**config.mk**
```make
export PLATFORM = asap7
export DESIGN_NAME = level_sequencer
export DESIGN_NICKNAME = d
export VERILOG_FILES = /design/src/rtl/level_sequencer.sv
export SDC_FILE = /design/constraint.sdc
export NUM_CORES = 1
export LEC_CHECK = 0
export ABC_AREA = 1
export BUFFER_PORTS_ARGS = -buffer_cell BUFx3_ASAP7_75t_R
export CORE_ASPECT_RATIO = 0.8
export CORE_MARGIN = 1.5
export CORE_UTILIZATION = 31
export CORNER = BC
export DETAILED_ROUTE_END_ITERATION = 16
export GPL_TIMING_DRIVEN = 0
export PLACE_DENSITY_LB_ADDON = 0.08
export SYNTH_ARGS = -nofsm -noshare
export SYNTH_HDL_FRONTEND = slang
export SYNTH_SLANG_ARGS = --single-unit
export TNS_END_PERCENT = 100
```
**constraint.sdc**
```tcl
# times in ps, capacitances in fF
create_clock -name clk_i -period 180 [get_ports clk_i]
set_input_delay 54 -clock clk_i [delete_from_list [all_inputs] [get_ports clk_i]]
set_output_delay 54 -clock clk_i [all_outputs]
set_load 0.5 [all_outputs]
```
**src/rtl/level_sequencer.sv**
```systemverilog
// Walks a level note ROM one entry per beat, prefetching the next note so each
// spawn is issued on the beat edge itself. Stops at the end marker or the last address.
module level_sequencer #(
    parameter int                    ADDR_WIDTH = 6,
    parameter int                    DATA_WIDTH = 4,
    parameter logic [DATA_WIDTH-1:0] END_MARK   = '1
) (
    input  logic                  clk_i,
    input  logic                  rst_ni,
    input  logic                  start_i,
    input  logic                  pause_i,
    input  logic                  beat_tick_i,
    input  logic [DATA_WIDTH-1:0] note_i,
    output logic [ADDR_WIDTH-1:0] addr_o,
    output logic [DATA_WIDTH-1:0] spawn_o,
    output logic                  spawn_valid_o,
    output logic                  busy_o,
    output logic                  done_o,
    output logic                  overrun_o
);

    typedef enum logic [2:0] {
        S_IDLE      = 3'd0,
        S_FETCH     = 3'd1,
        S_LATCH     = 3'd2,
        S_WAIT_BEAT = 3'd3,
        S_DONE      = 3'd4
    } state_t;

    localparam logic [ADDR_WIDTH-1:0] LAST_ADDR = '1;
    localparam logic [ADDR_WIDTH-1:0] ADDR_ONE  = {{(ADDR_WIDTH-1){1'b0}}, 1'b1};

    state_t                  state_q, state_d;
    logic [ADDR_WIDTH-1:0]   addr_q, addr_d;
    logic [DATA_WIDTH-1:0]   note_q, note_d;
    logic [DATA_WIDTH-1:0]   spawn_q, spawn_d;
    logic                    spawn_valid_q, spawn_valid_d;
    logic                    beat_pend_q, beat_pend_d;
    logic                    overrun_q, overrun_d;

    logic start_ok;
    logic fire;
    logic at_last;
    logic early_beat;

    // start is only honoured when no level is in flight; it overrides pause
    assign start_ok   = ((state_q == S_IDLE) || (state_q == S_DONE)) && start_i;
    assign fire       = (state_q == S_WAIT_BEAT) && (beat_tick_i || beat_pend_q) && !pause_i;
    assign at_last    = (addr_q == LAST_ADDR);
    assign early_beat = ((state_q == S_FETCH) || (state_q == S_LATCH)) && beat_tick_i && !pause_i;

    always_ff @(posedge clk_i or negedge rst_ni) begin
        if (!rst_ni) begin
            state_q       <= S_IDLE;
            addr_q        <= '0;
            note_q        <= '0;
            spawn_q       <= '0;
            spawn_valid_q <= 1'b0;
            beat_pend_q   <= 1'b0;
            overrun_q     <= 1'b0;
        end else begin
            state_q       <= state_d;
            addr_q        <= addr_d;
            note_q        <= note_d;
            spawn_q       <= spawn_d;
            spawn_valid_q <= spawn_valid_d;
            beat_pend_q   <= beat_pend_d;
            overrun_q     <= overrun_d;
        end
    end

    always_comb begin
        state_d = state_q;
        case (state_q)
            S_IDLE, S_DONE: begin
                if (start_i) state_d = S_FETCH;
            end
            S_FETCH: begin
                if (!pause_i) state_d = S_LATCH;
            end
            S_LATCH: begin
                if (!pause_i) state_d = (note_i == END_MARK) ? S_DONE : S_WAIT_BEAT;
            end
            S_WAIT_BEAT: begin
                if (fire) state_d = at_last ? S_DONE : S_FETCH;
            end
            default: state_d = S_IDLE;
        endcase
    end

    always_comb begin
        addr_d        = addr_q;
        note_d        = note_q;
        spawn_d       = spawn_q;
        spawn_valid_d = 1'b0;
        beat_pend_d   = beat_pend_q;
        overrun_d     = overrun_q;

        if (start_ok) begin
            addr_d      = '0;
            beat_pend_d = 1'b0;
            overrun_d   = 1'b0;
        end

        if ((state_q == S_LATCH) && !pause_i) begin
            note_d = note_i;
        end

        // a second beat arriving before the first could be issued is lost
        if (early_beat) begin
            if (beat_pend_q) overrun_d   = 1'b1;
            else             beat_pend_d = 1'b1;
        end

        if (fire) begin
            spawn_d       = note_q;
            spawn_valid_d = (note_q != '0);
            beat_pend_d   = 1'b0;
            if (!at_last) addr_d = addr_q + ADDR_ONE;
        end
    end

    always_comb begin
        busy_o = (state_q == S_FETCH) || (state_q == S_LATCH) || (state_q == S_WAIT_BEAT);
        done_o = (state_q == S_DONE);
    end

    assign addr_o        = addr_q;
    assign spawn_o       = spawn_q;
    assign spawn_valid_o = spawn_valid_q;
    assign overrun_o     = overrun_q;

endmodule
```
After elaboration in Yosys (flattened, before gate mapping)
Index checks and enable logic that the tools add are counted.
Cells by class
  add/subtract/negate cells: 1
  reductions and logical operators: 15
  mux-type cells: 18
  equal/unequal tests: 10
Operators by type and width (count)
  $mux W3: 6
  $mux W6: 3
  $pmux W3 S4: 1
  $mux W1: 8
  $ne A2 B2 Y1 const B: 4
  $add A6 B1 Y6 const B: 1
  $eq A3 B2 Y1 const B: 2
  $eq A6 B6 Y1 const B: 1
  $logic_and A1 B1 Y1: 6
  $eq A4 B4 Y1 const B: 1
  $logic_or A1 B1 Y1: 4
  $reduce_and A4 Y1: 1
  $reduce_bool A4 Y1: 1
  $eq A3 B1 Y1 const B: 1
  $eq A3 B3 Y1 const B: 1
  $logic_not A3 Y1: 1
  $reduce_or A2 Y1: 1
  $logic_not A1 Y1: 1
Word-level totals
  output and inout bits: 14
  logic and storage cells: 51
  bits of input ports: 9
  register bits after elaboration: 20

Depth between registers and ports, before layout
Gate-level depths: netlist of the first run.
  depth after elaboration: 7
  gate-level depth with buffers: 8
  depth with buffers taken out: 7

Least setup slack after synthesis of the first run
No wires, ideal clock.
  kind: register to register
  start: reg state_q[1]
  end: reg addr_q[3] (netlist: addr_o[3])
  cell stages (with the launch flop): 7
  path buffers: 0
  slack: 7.6 ps
  required time: 164.6 ps
  library setup time: 15.4 ps
  data arrival time: 157.0 ps
  clock period less this slack: 172.4 ps
  cells stage by stage: DFFASRHQNx1 AND2x2 NAND2x1 INVx1 NOR2x1 INVx1 OAI21x1
Between the ends
  word-level cells in the longest chain between the ends: 6
  elaborated cells between the ends (all ways): 10
  classes of those cells: eq/ne: 2; mux: 3; reduce/logical: 5
RTL lines
  start: declaration: RTL line 33  | state_t state_q, state_d;
  start signal: assignment: RTL line 62  | state_q <= state_d;
  $eq A3 B3 Y1 or $logic_not A3 Y1 (tied branches): RTL line 47  | assign start_ok = ((state_q == S_IDLE) || (state_q == S_DONE)) && start_i;
  $logic_or A1 B1 Y1: RTL line 47
  $logic_and A1 B1 Y1: RTL line 47
  $mux W6: RTL line 99  | if (start_ok) begin
  $mux W6: RTL line 119  | if (!at_last) addr_d = addr_q + ADDR_ONE;
  $mux W6 (*): RTL line 115  | if (fire) begin
  via addr_d[3]: RTL line 34  | logic [ADDR_WIDTH-1:0] addr_q, addr_d;
  end signal: assignment: RTL line 63  | addr_q <= addr_d;
  end: declaration: RTL line 34
The timed path passes the listed nets; every way through them passes the cells marked *.
A chain may end at the register's enable or synchronous reset.

Worst setup path after layout of the first run
  start: reg state_q[2]
  end: out done_o
Between the ends
  word-level cells in the longest chain between the ends: 1
RTL lines
  $eq A3 B3 Y1: RTL line 125  | done_o = (state_q == S_DONE);
  end: declaration: RTL line 18  | output logic done_o,
No other way between the ends.

==> results.py, run 1 <==
metrics = {
    "outcome": {
        "run_status": "finished, violations left",
        "violations": "negative setup slack",
    },
    "global_route": {
        "m3_usage_pct": 7.80,
        "m2_usage_pct": 9.38,
        "grt_usage_pct": 4.10,
        "grt_pass1_wl_um": 609,
        "grt_pass1_vias": 1252,
        "overflow": 0,
        "grt_util_m4_pct": 1.73,
        "top_usage_layer": "M2",
        "grt_max_degree": 21,
    },
    "floorplan": {
        "start_util_pct": 31.9,
        "die_x_um": 11.6,
        "core_um2": 58.0,
        "die_h_um": 9.91,
        "dieArea_um2": 115,
        "num_io_pins": 23,
        "rows": 25,
    },
    "routing": {
        "drcViolationCount": 0,
        "drt_iter0_drc": 13,
        "wl_m3_um": 183,
        "vias": 1337,
        "wl_m4_um": 21,
        "routed_wl_um": 375,
        "drtPass1Iterations": 2,
        "wl_per_cell_um": 1.49,
        "m2Wirelength_um": 158,
        "antenna_left": 0,
        "vias_per_cell": 5.33,
    },
    "synthesis": {
        "postSynthAreaPerCell_um2": 0.138,
        "netlist_instances": 134,
        "yosysTopAreaCell": "DFFASRHQNx1",
        "yosysWarnings": 1,
        "syn-cell-area_um2": 18.5,
        "synthTopCellsByCount": "NAND2x1 (23), INVx1 (22), DFFASRHQNx1 (20), NOR2x1 (19), OAI21x1 (11)",
        "yosysMostFrequentCell": "NAND2x1",
        "synth_top_cell_area_share_pct": 41.0,
        "async_reset_ff_share_pct": 100,
        "ys.flop_type": "DFFASRHQNx1",
        "seq_area_frac_synth_pct": 41.0,
        "synth-seq-cells": 20,
        "netlist_top_cells_area": "DFFASRHQNx1 (41%), NAND2x1 (11%), NOR2x1 (9.0%), OAI21x1 (6.9%), INVx1 (5.2%)",
        "yosysUniqueCellTypes": 22,
    },
    "timing": {
        "clock_skew_ps": 3.97,
        "fin_crit_sh_pct": 108,
        "tightest_slew_ps": 48.8,
        "hold_viol": 0,
        "slew_viol_final": 0,
        "setup_slack_ps": -14.5,
        "rsz0062_at_grt": "true",
        "setup_viol_count_final": 15,
        "relSlewSlack_pct": 84.8,
        "tns_ps": -60.5,
        "period_needed_ps": 195,
        "max_freq_ghz": 5.14,
    },
    "pwr": {
        "vdd_ir_drop_max_uv": 5140,
        "leakagePower_nw": 15.7,
        "power_w": 0.000864,
        "powerDensity_nw_per_um2": 33600,
    },
    "placement": {
        "hpwl_um": 277,
        "globalplace.congestion": 0.528,
        "port_buffers": 22,
    },
    "worst_setup_path": {
        "start_kind": "flip-flop",
        "reg2reg_from": "state_q[2]$_DFFE_PN0P_",
        "cp.required_ps": 126,
        "cp_cell_sequence": "BUFx12 -> INVx6 -> AND3x1 -> BUFx3",
        "slowest_stage": "DFFASRHQNx1",
        "critical-path-max-stage-delay_ps": 47,
        "cp.arrival_ps": 141,
        "crit_buf_inv": 3,
        "cp_top_family": "flip-flops",
        "crit-reg2reg-capture": "spawn_o[0]$_DFFE_PN0P_",
        "r2r_slack_ps": -7,
        "r2r_cells": 9,
        "end_kind": "primary output",
        "cp_max_fo": 3,
        "crit_type": "flip-flop to primary output",
    },
    "clock_network": {
        "clkTransAtPathRegs_ps": 29,
        "cts_buffers": 3,
        "insertion_delay_ps": 36,
        "cts_sinks": 20,
        "cts_hold_buf": 0,
        "max-clock-path-buffers": 2,
        "tritoncts": "done",
        "ctsRootBufferMaster": "BUFx2",
        "h-tree-depth": 1,
    },
    "final_layout": {
        "diodes": 0,
        "drive_gt1_share_pct": 38.3,
        "layout.nets": 211,
        "area_growth_pct": 39.4,
    },
    "flow_run": {
        "cap_viol_max_count": 0,
    },
    "worst_hold_path": {
        "hp-class": "input pin to async pin",
    },
}
-- worst reg2reg max path: stages, from the launching register on --
cell,delay (ps)
DFFASRHQNx1,47
BUFx12,22
BUFx3,14
BUFx6f,14
NAND3x2,15
NOR2x2,20
INVx5,13
BUFx3,14
NOR2x1,6
AO21x1,17
-- placed cells by master, fill, tap and decap left out, drive strengths merged --
cell type	instances
BUF	49
INV	26
NAND2	23
DFFASRHQN	20
TIEHI	20
NOR2	20
OAI21	11
AO21	8
OA21	5
NAND3	4
AOI21	3
OAI22	3
XOR2	2
AND3	2
AND4	2
NOR3	2
AND2	1
-- where the power goes --
group / internal [W] / switching (W)
clock: 0.0000259 / 0.0000563
combinational: 0.000243 / 0.000269
sequential: 0.000226 / 0.0000448
total: 0.000495 / 0.000370
-- registers in the layout, summed over array words and instances, names as in the netlist --
| register | flops |
|---|---|
| spawn_valid_o | 1 |
| spawn_o | 4 |
| state_q | 3 |
| note_q | 4 |
| overrun_o | 1 |
| addr_o | 6 |
| beat_pend_q | 1 |
-- worst max-delay path by stage --
stage	slack (ps)	endpoint	startpoint	cells past startpoint
floorplan	8	addr_o[3]$_DFF_PN0_	state_q[1]$_DFFE_PN0P_	6
global placement	-10	addr_o[1]$_DFF_PN0_	state_q[1]$_DFFE_PN0P_	6
detailed placement	-10	addr_o[1]$_DFF_PN0_	state_q[1]$_DFFE_PN0P_	6
CTS	-15	done_o	state_q[2]$_DFFE_PN0P_	4
global route	-21	done_o	state_q[2]$_DFFE_PN0P_	4
finish	-15	done_o	state_q[2]$_DFFE_PN0P_	4
-- layer usage --
metal	part of all wire [%]	vias up
M5	3.2	0
M2	42	743
M1	-	530
M3	49	46
M6	0	0
M7	0	-
M4	5.6	18
-- repair_timing --
item,in CTS,in global routing
setup buffers,9,12
cloned,0,1
gates resized for setup,9,13
pin swaps,2,11
setup endpoints to repair,9,16
-- through the flow --
stage	instance area (um2)	hold WS (ps)	instances	worst slack (ps)	util, %
2_1_floorplan	19.3	37.1	153	7.56	-
3_3_place_gp	22.7	39.3	225	-10.3	39.2
3_5_place_dp	22.7	39.7	225	-10.4	39.2
4_1_cts	24.0	16.5	238	-15.0	41.3
5_1_grt	25.8	13.9	251	-21.0	44.5
6_report	25.8	15.7	251	-14.5	44.5
-- cell families (layout without fill, tap and decap cells) --
kind of cell | count (synthesis) | count (layout) | synth area share, %
compound gates | 30 | 30 | 18.0
xor+xnor | 2 | 2 | 1.74
buf+inv | 27 | 75 | 9.94
flops | 20 | 20 | 41.0
other cells | 1 | 20 | 0.237
simple gates | 54 | 54 | 29.1
-- layout make-up --
| cell class | instances | area, um2 |
|---|---|---|
| inverters | 25 | 1.43 |
| plain buffers | 2 | 0.496 |
| fillers | 316 | 32.2 |
| repair buffers | 44 | 3.99 |
| tie cells | 20 | 0.875 |
| multi-input cells | 86 | 9.64 |
| clock buffers | 3 | 0.219 |
| clock inverters | 1 | 0.0729 |
| flip-flops and latches | 20 | 7.58 |
| well taps | 50 | 1.46 |
(Power assumes the default switching activity.)
==> inputs of run 2 (changes only) <==
- MAX_ROUTING_LAYER: not set -> M5
==> results.py, run 2 (synthesized netlist as in run 1, its figures left out) <==
metrics = {
    "outcome": {
        "run_status": "finished, violations left",
        "violations": "negative setup slack",
    },
    "worst_setup_path": {
        "end_kind": "primary output",
        "r2r_cells": 9,
        "start_kind": "flip-flop",
        "r2r_slack_ps": -5,
        "crit_type": "flip-flop to primary output",
        "cp.arrival_ps": 140,
        "startpoint": "state_q[2]$_DFFE_PN0P_",
        "reg2reg_from": "state_q[2]$_DFFE_PN0P_",
        "cp.required_ps": 126,
        "cp_cell_sequence": "BUFx12 -> INVx6 -> AND3x1 -> BUFx3",
        "critical-path-max-stage-delay_ps": 47,
        "slowest_stage": "DFFASRHQNx1",
        "crit-reg2reg-capture": "spawn_o[0]$_DFFE_PN0P_",
        "cp_max_fo": 3,
    },
    "floorplan": {
        "num_io_pins": 23,
        "dieArea_um2": 115,
        "core_um2": 58.0,
        "die_h_um": 9.91,
        "rows": 25,
        "start_util_pct": 31.9,
        "die_x_um": 11.6,
    },
    "timing": {
        "tns_ps": -50.5,
        "tightest_slew_ps": 47.2,
        "fin_crit_sh_pct": 108,
        "hold_viol": 0,
        "setup_viol_count_final": 15,
        "period_needed_ps": 194,
        "clock_skew_ps": 3.27,
        "fin_hold_ws_ps": 16.9,
        "relSlewSlack_pct": 85.3,
        "rsz0062_at_grt": "true",
        "max_freq_ghz": 5.16,
        "slew_viol_final": 0,
        "setup_slack_ps": -13.8,
    },
    "routing": {
        "vias": 1328,
        "wl_m3_um": 182,
        "wl_m4_um": 21,
        "m2Wirelength_um": 157,
        "wl_per_cell_um": 1.48,
        "drt_iter0_drc": 22,
        "antenna_left": 0,
        "drtPass1Iterations": 2,
        "top_layer_used": "M5",
        "routed_wl_um": 373,
        "vias_per_cell": 5.27,
        "drcViolationCount": 0,
    },
    "global_route": {
        "grt_usage_pct": 5.32,
        "grt_max_degree": 21,
        "grt_pass1_wl_um": 607,
        "grt_pass1_vias": 1257,
        "overflow": 0,
    },
    "final_layout": {
        "drive_gt1_share_pct": 39.1,
        "layout_common_cells": "BUFx3 (41), DFFASRHQNx1 (20), TIEHIx1 (20)",
        "seqCellArea_um2": 7.58,
        "largest_register_ffs": 6,
        "multi_input_area_um2": 9.70,
        "diodes": 0,
        "area_growth_pct": 40.6,
        "n_fill_cell": 322,
        "layout_commonest_cell": "BUFx3",
        "layout.nets": 212,
    },
    "placement": {
        "globalplace.congestion": 0.570,
        "port_buffers": 22,
        "hpwl_um": 277,
    },
    "pwr": {
        "power.internal_w": 0.000497,
        "p_comb_share_pct": 59.3,
        "seqPwrFrac_pct": 31.2,
        "vdd_ir_drop_max_uv": 5160,
        "leakagePower_nw": 16.1,
        "p_sw_w": 0.000370,
        "powerDensity_nw_per_um2": 33400,
        "clkPwrFrac_pct": 9.5,
        "switching_share_pct": 42.7,
    },
    "clock_network": {
        "tritoncts": "done",
        "h-tree-depth": 1,
        "ctsRootBufferMaster": "BUFx2",
        "insertion_delay_ps": 36,
        "clkTransAtPathRegs_ps": 28,
        "cts_buffers": 3,
        "cts_sinks": 20,
        "max-clock-path-buffers": 2,
    },
    "worst_hold_path": {
        "hp-class": "input pin to async pin",
    },
    "flow_run": {
        "cap_viol_max_count": 0,
    },
}
==> run 2: cell types whose count changed in the layout (fill, tap and decap cells not counted) <==
cell     delta
BUFx6f      +2
NAND2x1     -1
BUFx4f      -1
NAND2x2     +1
==> run 2: area by class of cell <==
class	count	area share (%)
plain buffers	2	1.91
clock buffers	3	0.841
clock inverters	1	0.280
inverters	25	5.50
multi-input cells	86	37.3
flip-flops and latches	20	29.2
well taps	50	5.61
tie cells	20	3.37
repair buffers	45	16.0
==> run 2: critical path, delay by kind of cell (launching register included) <==
family / cells / cell delay [ps]
DFF: 1 / 47
buffers and inverters: 3 / 40
and+or+nand+nor: 1 / 16
==> run 2: per-layer routing <==
metal	vias to the layer above	GRT usage, %
M1	531	-
M2	735	9.32
M3	44	7.83
M4	18	1.73
M5	0	1.04
M6	0	-
M7	-	-
==> run 2: worst max-delay path by stage <==
stage	endpoint	slack, ps	cells past startpoint
after floorplan	addr_o[3]$_DFF_PN0_	8	6
after global placement	addr_o[1]$_DFF_PN0_	-10	6
after detailed placement	addr_o[1]$_DFF_PN0_	-10	6
after CTS	done_o	-15	4
after global routing	done_o	-20	4
final	done_o	-14	4
==> run 2: power by group through the flow <==
stage | combinational (W) | clock, W | sequential [W]
global placement | 0.000397 | 0 | 0.000296
floorplan | 0.000310 | 0 | 0.000289
CTS | 0.000460 | 0.0000857 | 0.000271
detailed placement | 0.000399 | 0 | 0.000295
global route | 0.000540 | 0.0000897 | 0.000275
finish | 0.000515 | 0.0000822 | 0.000271
==> run 2: metrics by stage <==
step           instances  util (%)  setup slack (ps)  total power (W)  instance area [um2]
6_report             252      44.9             -13.8         0.000867                 26.0
5_1_grt              252      44.9             -20.3         0.000905                 26.0
4_1_cts              238      41.3             -15.0         0.000816                 24.0
3_5_place_dp         225      39.2             -10.4         0.000694                 22.7
3_3_place_gp         225      39.2             -10.3         0.000693                 22.7
2_1_floorplan        153         -              7.56         0.000599                 19.3
==> run 2: timing repair <==
item                       4_1_cts  5_1_grt
gates cloned                     0        1
setup buffers                    9       13
gates resized for setup          9       17
pin swaps                        2       11
hold buffers                     0        0
setup endpoints to repair        9       16
==> inputs of run 3 (changes only) <==
- clock period: 180 -> 200 ps (I/O delays scaled with it)
==> results.py, run 3 (synthesized netlist as in run 1, its figures left out) <==
metrics = {
    "pwr": {
        "seqPwrFrac_pct": 34.3,
        "p_comb_share_pct": 55.3,
        "powerDensity_nw_per_um2": 30300,
        "clkPwrFrac_pct": 10.4,
        "leakagePower_nw": 12.5,
        "vdd_ir_drop_max_uv": 4470,
        "switching_share_pct": 42.9,
        "p_sw_w": 0.000306,
        "power.internal_w": 0.000408,
    },
    "worst_setup_path": {
        "end_kind": "primary output",
        "start_kind": "flip-flop",
        "crit_type": "flip-flop to primary output",
        "cp_max_fo": 3,
        "critical-path-max-stage-delay_ps": 47,
        "crit-reg2reg-capture": "addr_o[3]$_DFF_PN0_",
        "reg2reg_from": "state_q[2]$_DFFE_PN0P_",
        "r2r_cells": 7,
        "cp.arrival_ps": 140,
        "cp.required_ps": 140,
        "cp_cell_sequence": "BUFx12 -> INVx6 -> AND3x1 -> BUFx3",
        "slowest_stage": "DFFASRHQNx1",
        "r2r_slack_ps": 10,
    },
    "floorplan": {
        "die_x_um": 11.6,
        "dieArea_um2": 115,
        "die_h_um": 9.91,
        "core_um2": 58.0,
        "rows": 25,
        "start_util_pct": 31.9,
        "num_io_pins": 23,
    },
    "routing": {
        "drcViolationCount": 0,
        "drtPass1Iterations": 3,
        "wl_per_cell_um": 1.52,
        "routed_wl_um": 355,
        "vias": 1251,
        "drt_iter0_drc": 26,
        "vias_per_cell": 5.35,
        "antenna_left": 0,
    },
    "placement": {
        "hpwl_um": 277,
        "port_buffers": 22,
        "dpl.cell_count": 225,
        "globalplace.congestion": 0.570,
        "placed_area_um2": 22.7,
        "pre_cts_ws_ps": 9.55,
    },
    "timing": {
        "relSlewSlack_pct": 83.1,
        "rsz0062_at_grt": "true",
        "slew_viol_final": 0,
        "period_needed_ps": 200,
        "setup_viol_count_final": 0,
        "clock_skew_ps": 3.58,
        "setup_slack_ps": 0.420,
        "fin_crit_sh_pct": 99.8,
        "tightest_slew_ps": 54.2,
        "fin_hold_ws_ps": 22.8,
        "hold_viol": 0,
        "max_freq_ghz": 5.01,
    },
    "final_layout": {
        "fin_cells": 234,
        "diodes": 0,
        "area_growth_pct": 27.4,
        "layout_commonest_cell": "BUFx3",
        "drive_gt1_share_pct": 27.7,
        "layout_common_cells": "BUFx3 (26), NAND2x1 (23), INVx1 (20), DFFASRHQNx1 (20), TIEHIx1 (20)",
        "largest_register_ffs": 6,
        "post-route-cell-area_um2": 23.5,
        "layout.nets": 194,
        "n_fill_cell": 311,
    },
    "clock_network": {
        "max-clock-path-buffers": 2,
        "h-tree-depth": 1,
        "insertion_delay_ps": 36,
        "cts_buffers": 3,
        "tritoncts": "done",
        "cts_sinks": 20,
        "clkTransAtPathRegs_ps": 28,
        "ctsRootBufferMaster": "BUFx2",
    },
    "worst_hold_path": {
        "hp-class": "input pin to async pin",
    },
    "flow_run": {
        "cap_viol_max_count": 0,
    },
    "global_route": {
        "overflow": 0,
        "grt_pass1_wl_um": 597,
        "grt_max_degree": 21,
        "grt_pass1_vias": 1240,
        "grt_usage_pct": 5.23,
    },
    "outcome": {
        "run_status": "finished clean",
    },
}
run 3: changes by cell type in the layout (fill, tap and decap cells not counted), sizes merged:
cell,change
BUF,-18
run 3: critical path: cells and delay by family, from the launching register on:
family                 cells  cell delay (ps)
and+or+nand+nor            1               16
DFF                        1               47
buffers and inverters      3               39
run 3: power by group through the flow:
stage                     Clock (W)  Combinational, W  Sequential (W)
final                     0.0000745          0.000395        0.000245
after global routing      0.0000810          0.000415        0.000249
after CTS                 0.0000772          0.000397        0.000246
after detailed placement          0          0.000359        0.000266
after global placement            0          0.000357        0.000267
after floorplan                   0          0.000279        0.000260
run 3: final cells by class:
class	count	area (um2)	share of cell area [%]
Sequential cell	20	7.58	32.2
Tap cell	50	1.46	6.19
Tie cell	20	0.875	3.72
Multi-Input combinational cell	86	9.03	38.3
Timing Repair Buffer	27	2.42	10.3
Buffer	2	0.496	2.11
Inverter	25	1.40	5.94
Clock buffer	3	0.219	0.929
Clock inverter	1	0.0729	0.310
run 3: how the worst max path moves through the flow:
stage | startpoint | endpoint | slack (ps) | depth (start not counted)
floorplan | state_q[1]$_DFFE_PN0P_ | addr_o[3]$_DFF_PN0_ | 28 | 6
global placement | state_q[1]$_DFFE_PN0P_ | addr_o[1]$_DFF_PN0_ | 10 | 6
detailed placement | state_q[1]$_DFFE_PN0P_ | addr_o[1]$_DFF_PN0_ | 10 | 6
CTS | state_q[2]$_DFFE_PN0P_ | done_o | -1 | 4
global route | state_q[2]$_DFFE_PN0P_ | done_o | -6 | 4
finish | state_q[2]$_DFFE_PN0P_ | done_o | 0.4 | 4
run 3: what timing repair did:
action                     4_1_cts  5_1_grt
setup buffers                    5        0
setup endpoints to repair        2        5
gates resized for setup          6        1
hold buffers                     0        0
pin swaps                        0        1
run 3: through the flow:
stage	util, %	TNS, ps	total power, W
after global routing	40.6	-6.10	0.000745
after CTS	40.6	-0.991	0.000720
after detailed placement	39.2	0	0.000625
final	40.6	0	0.000714
after global placement	39.2	0	0.000624
after floorplan	-	0	0.000539
run 3: metal layers:
| metal | track usage, % | wire length [um] | share of wire [%] | up-vias |
|---|---|---|---|---|
| M7 | - | 0 | 0 | - |
| M6 | - | 0 | 0 | 0 |
| M5 | 1.11 | 12 | 3.4 | 0 |
| M4 | 1.73 | 22 | 6.2 | 17 |
| M3 | 7.64 | 166 | 47 | 52 |
| M2 | 9.13 | 154 | 43 | 685 |
| M1 | - | - | - | 497 |
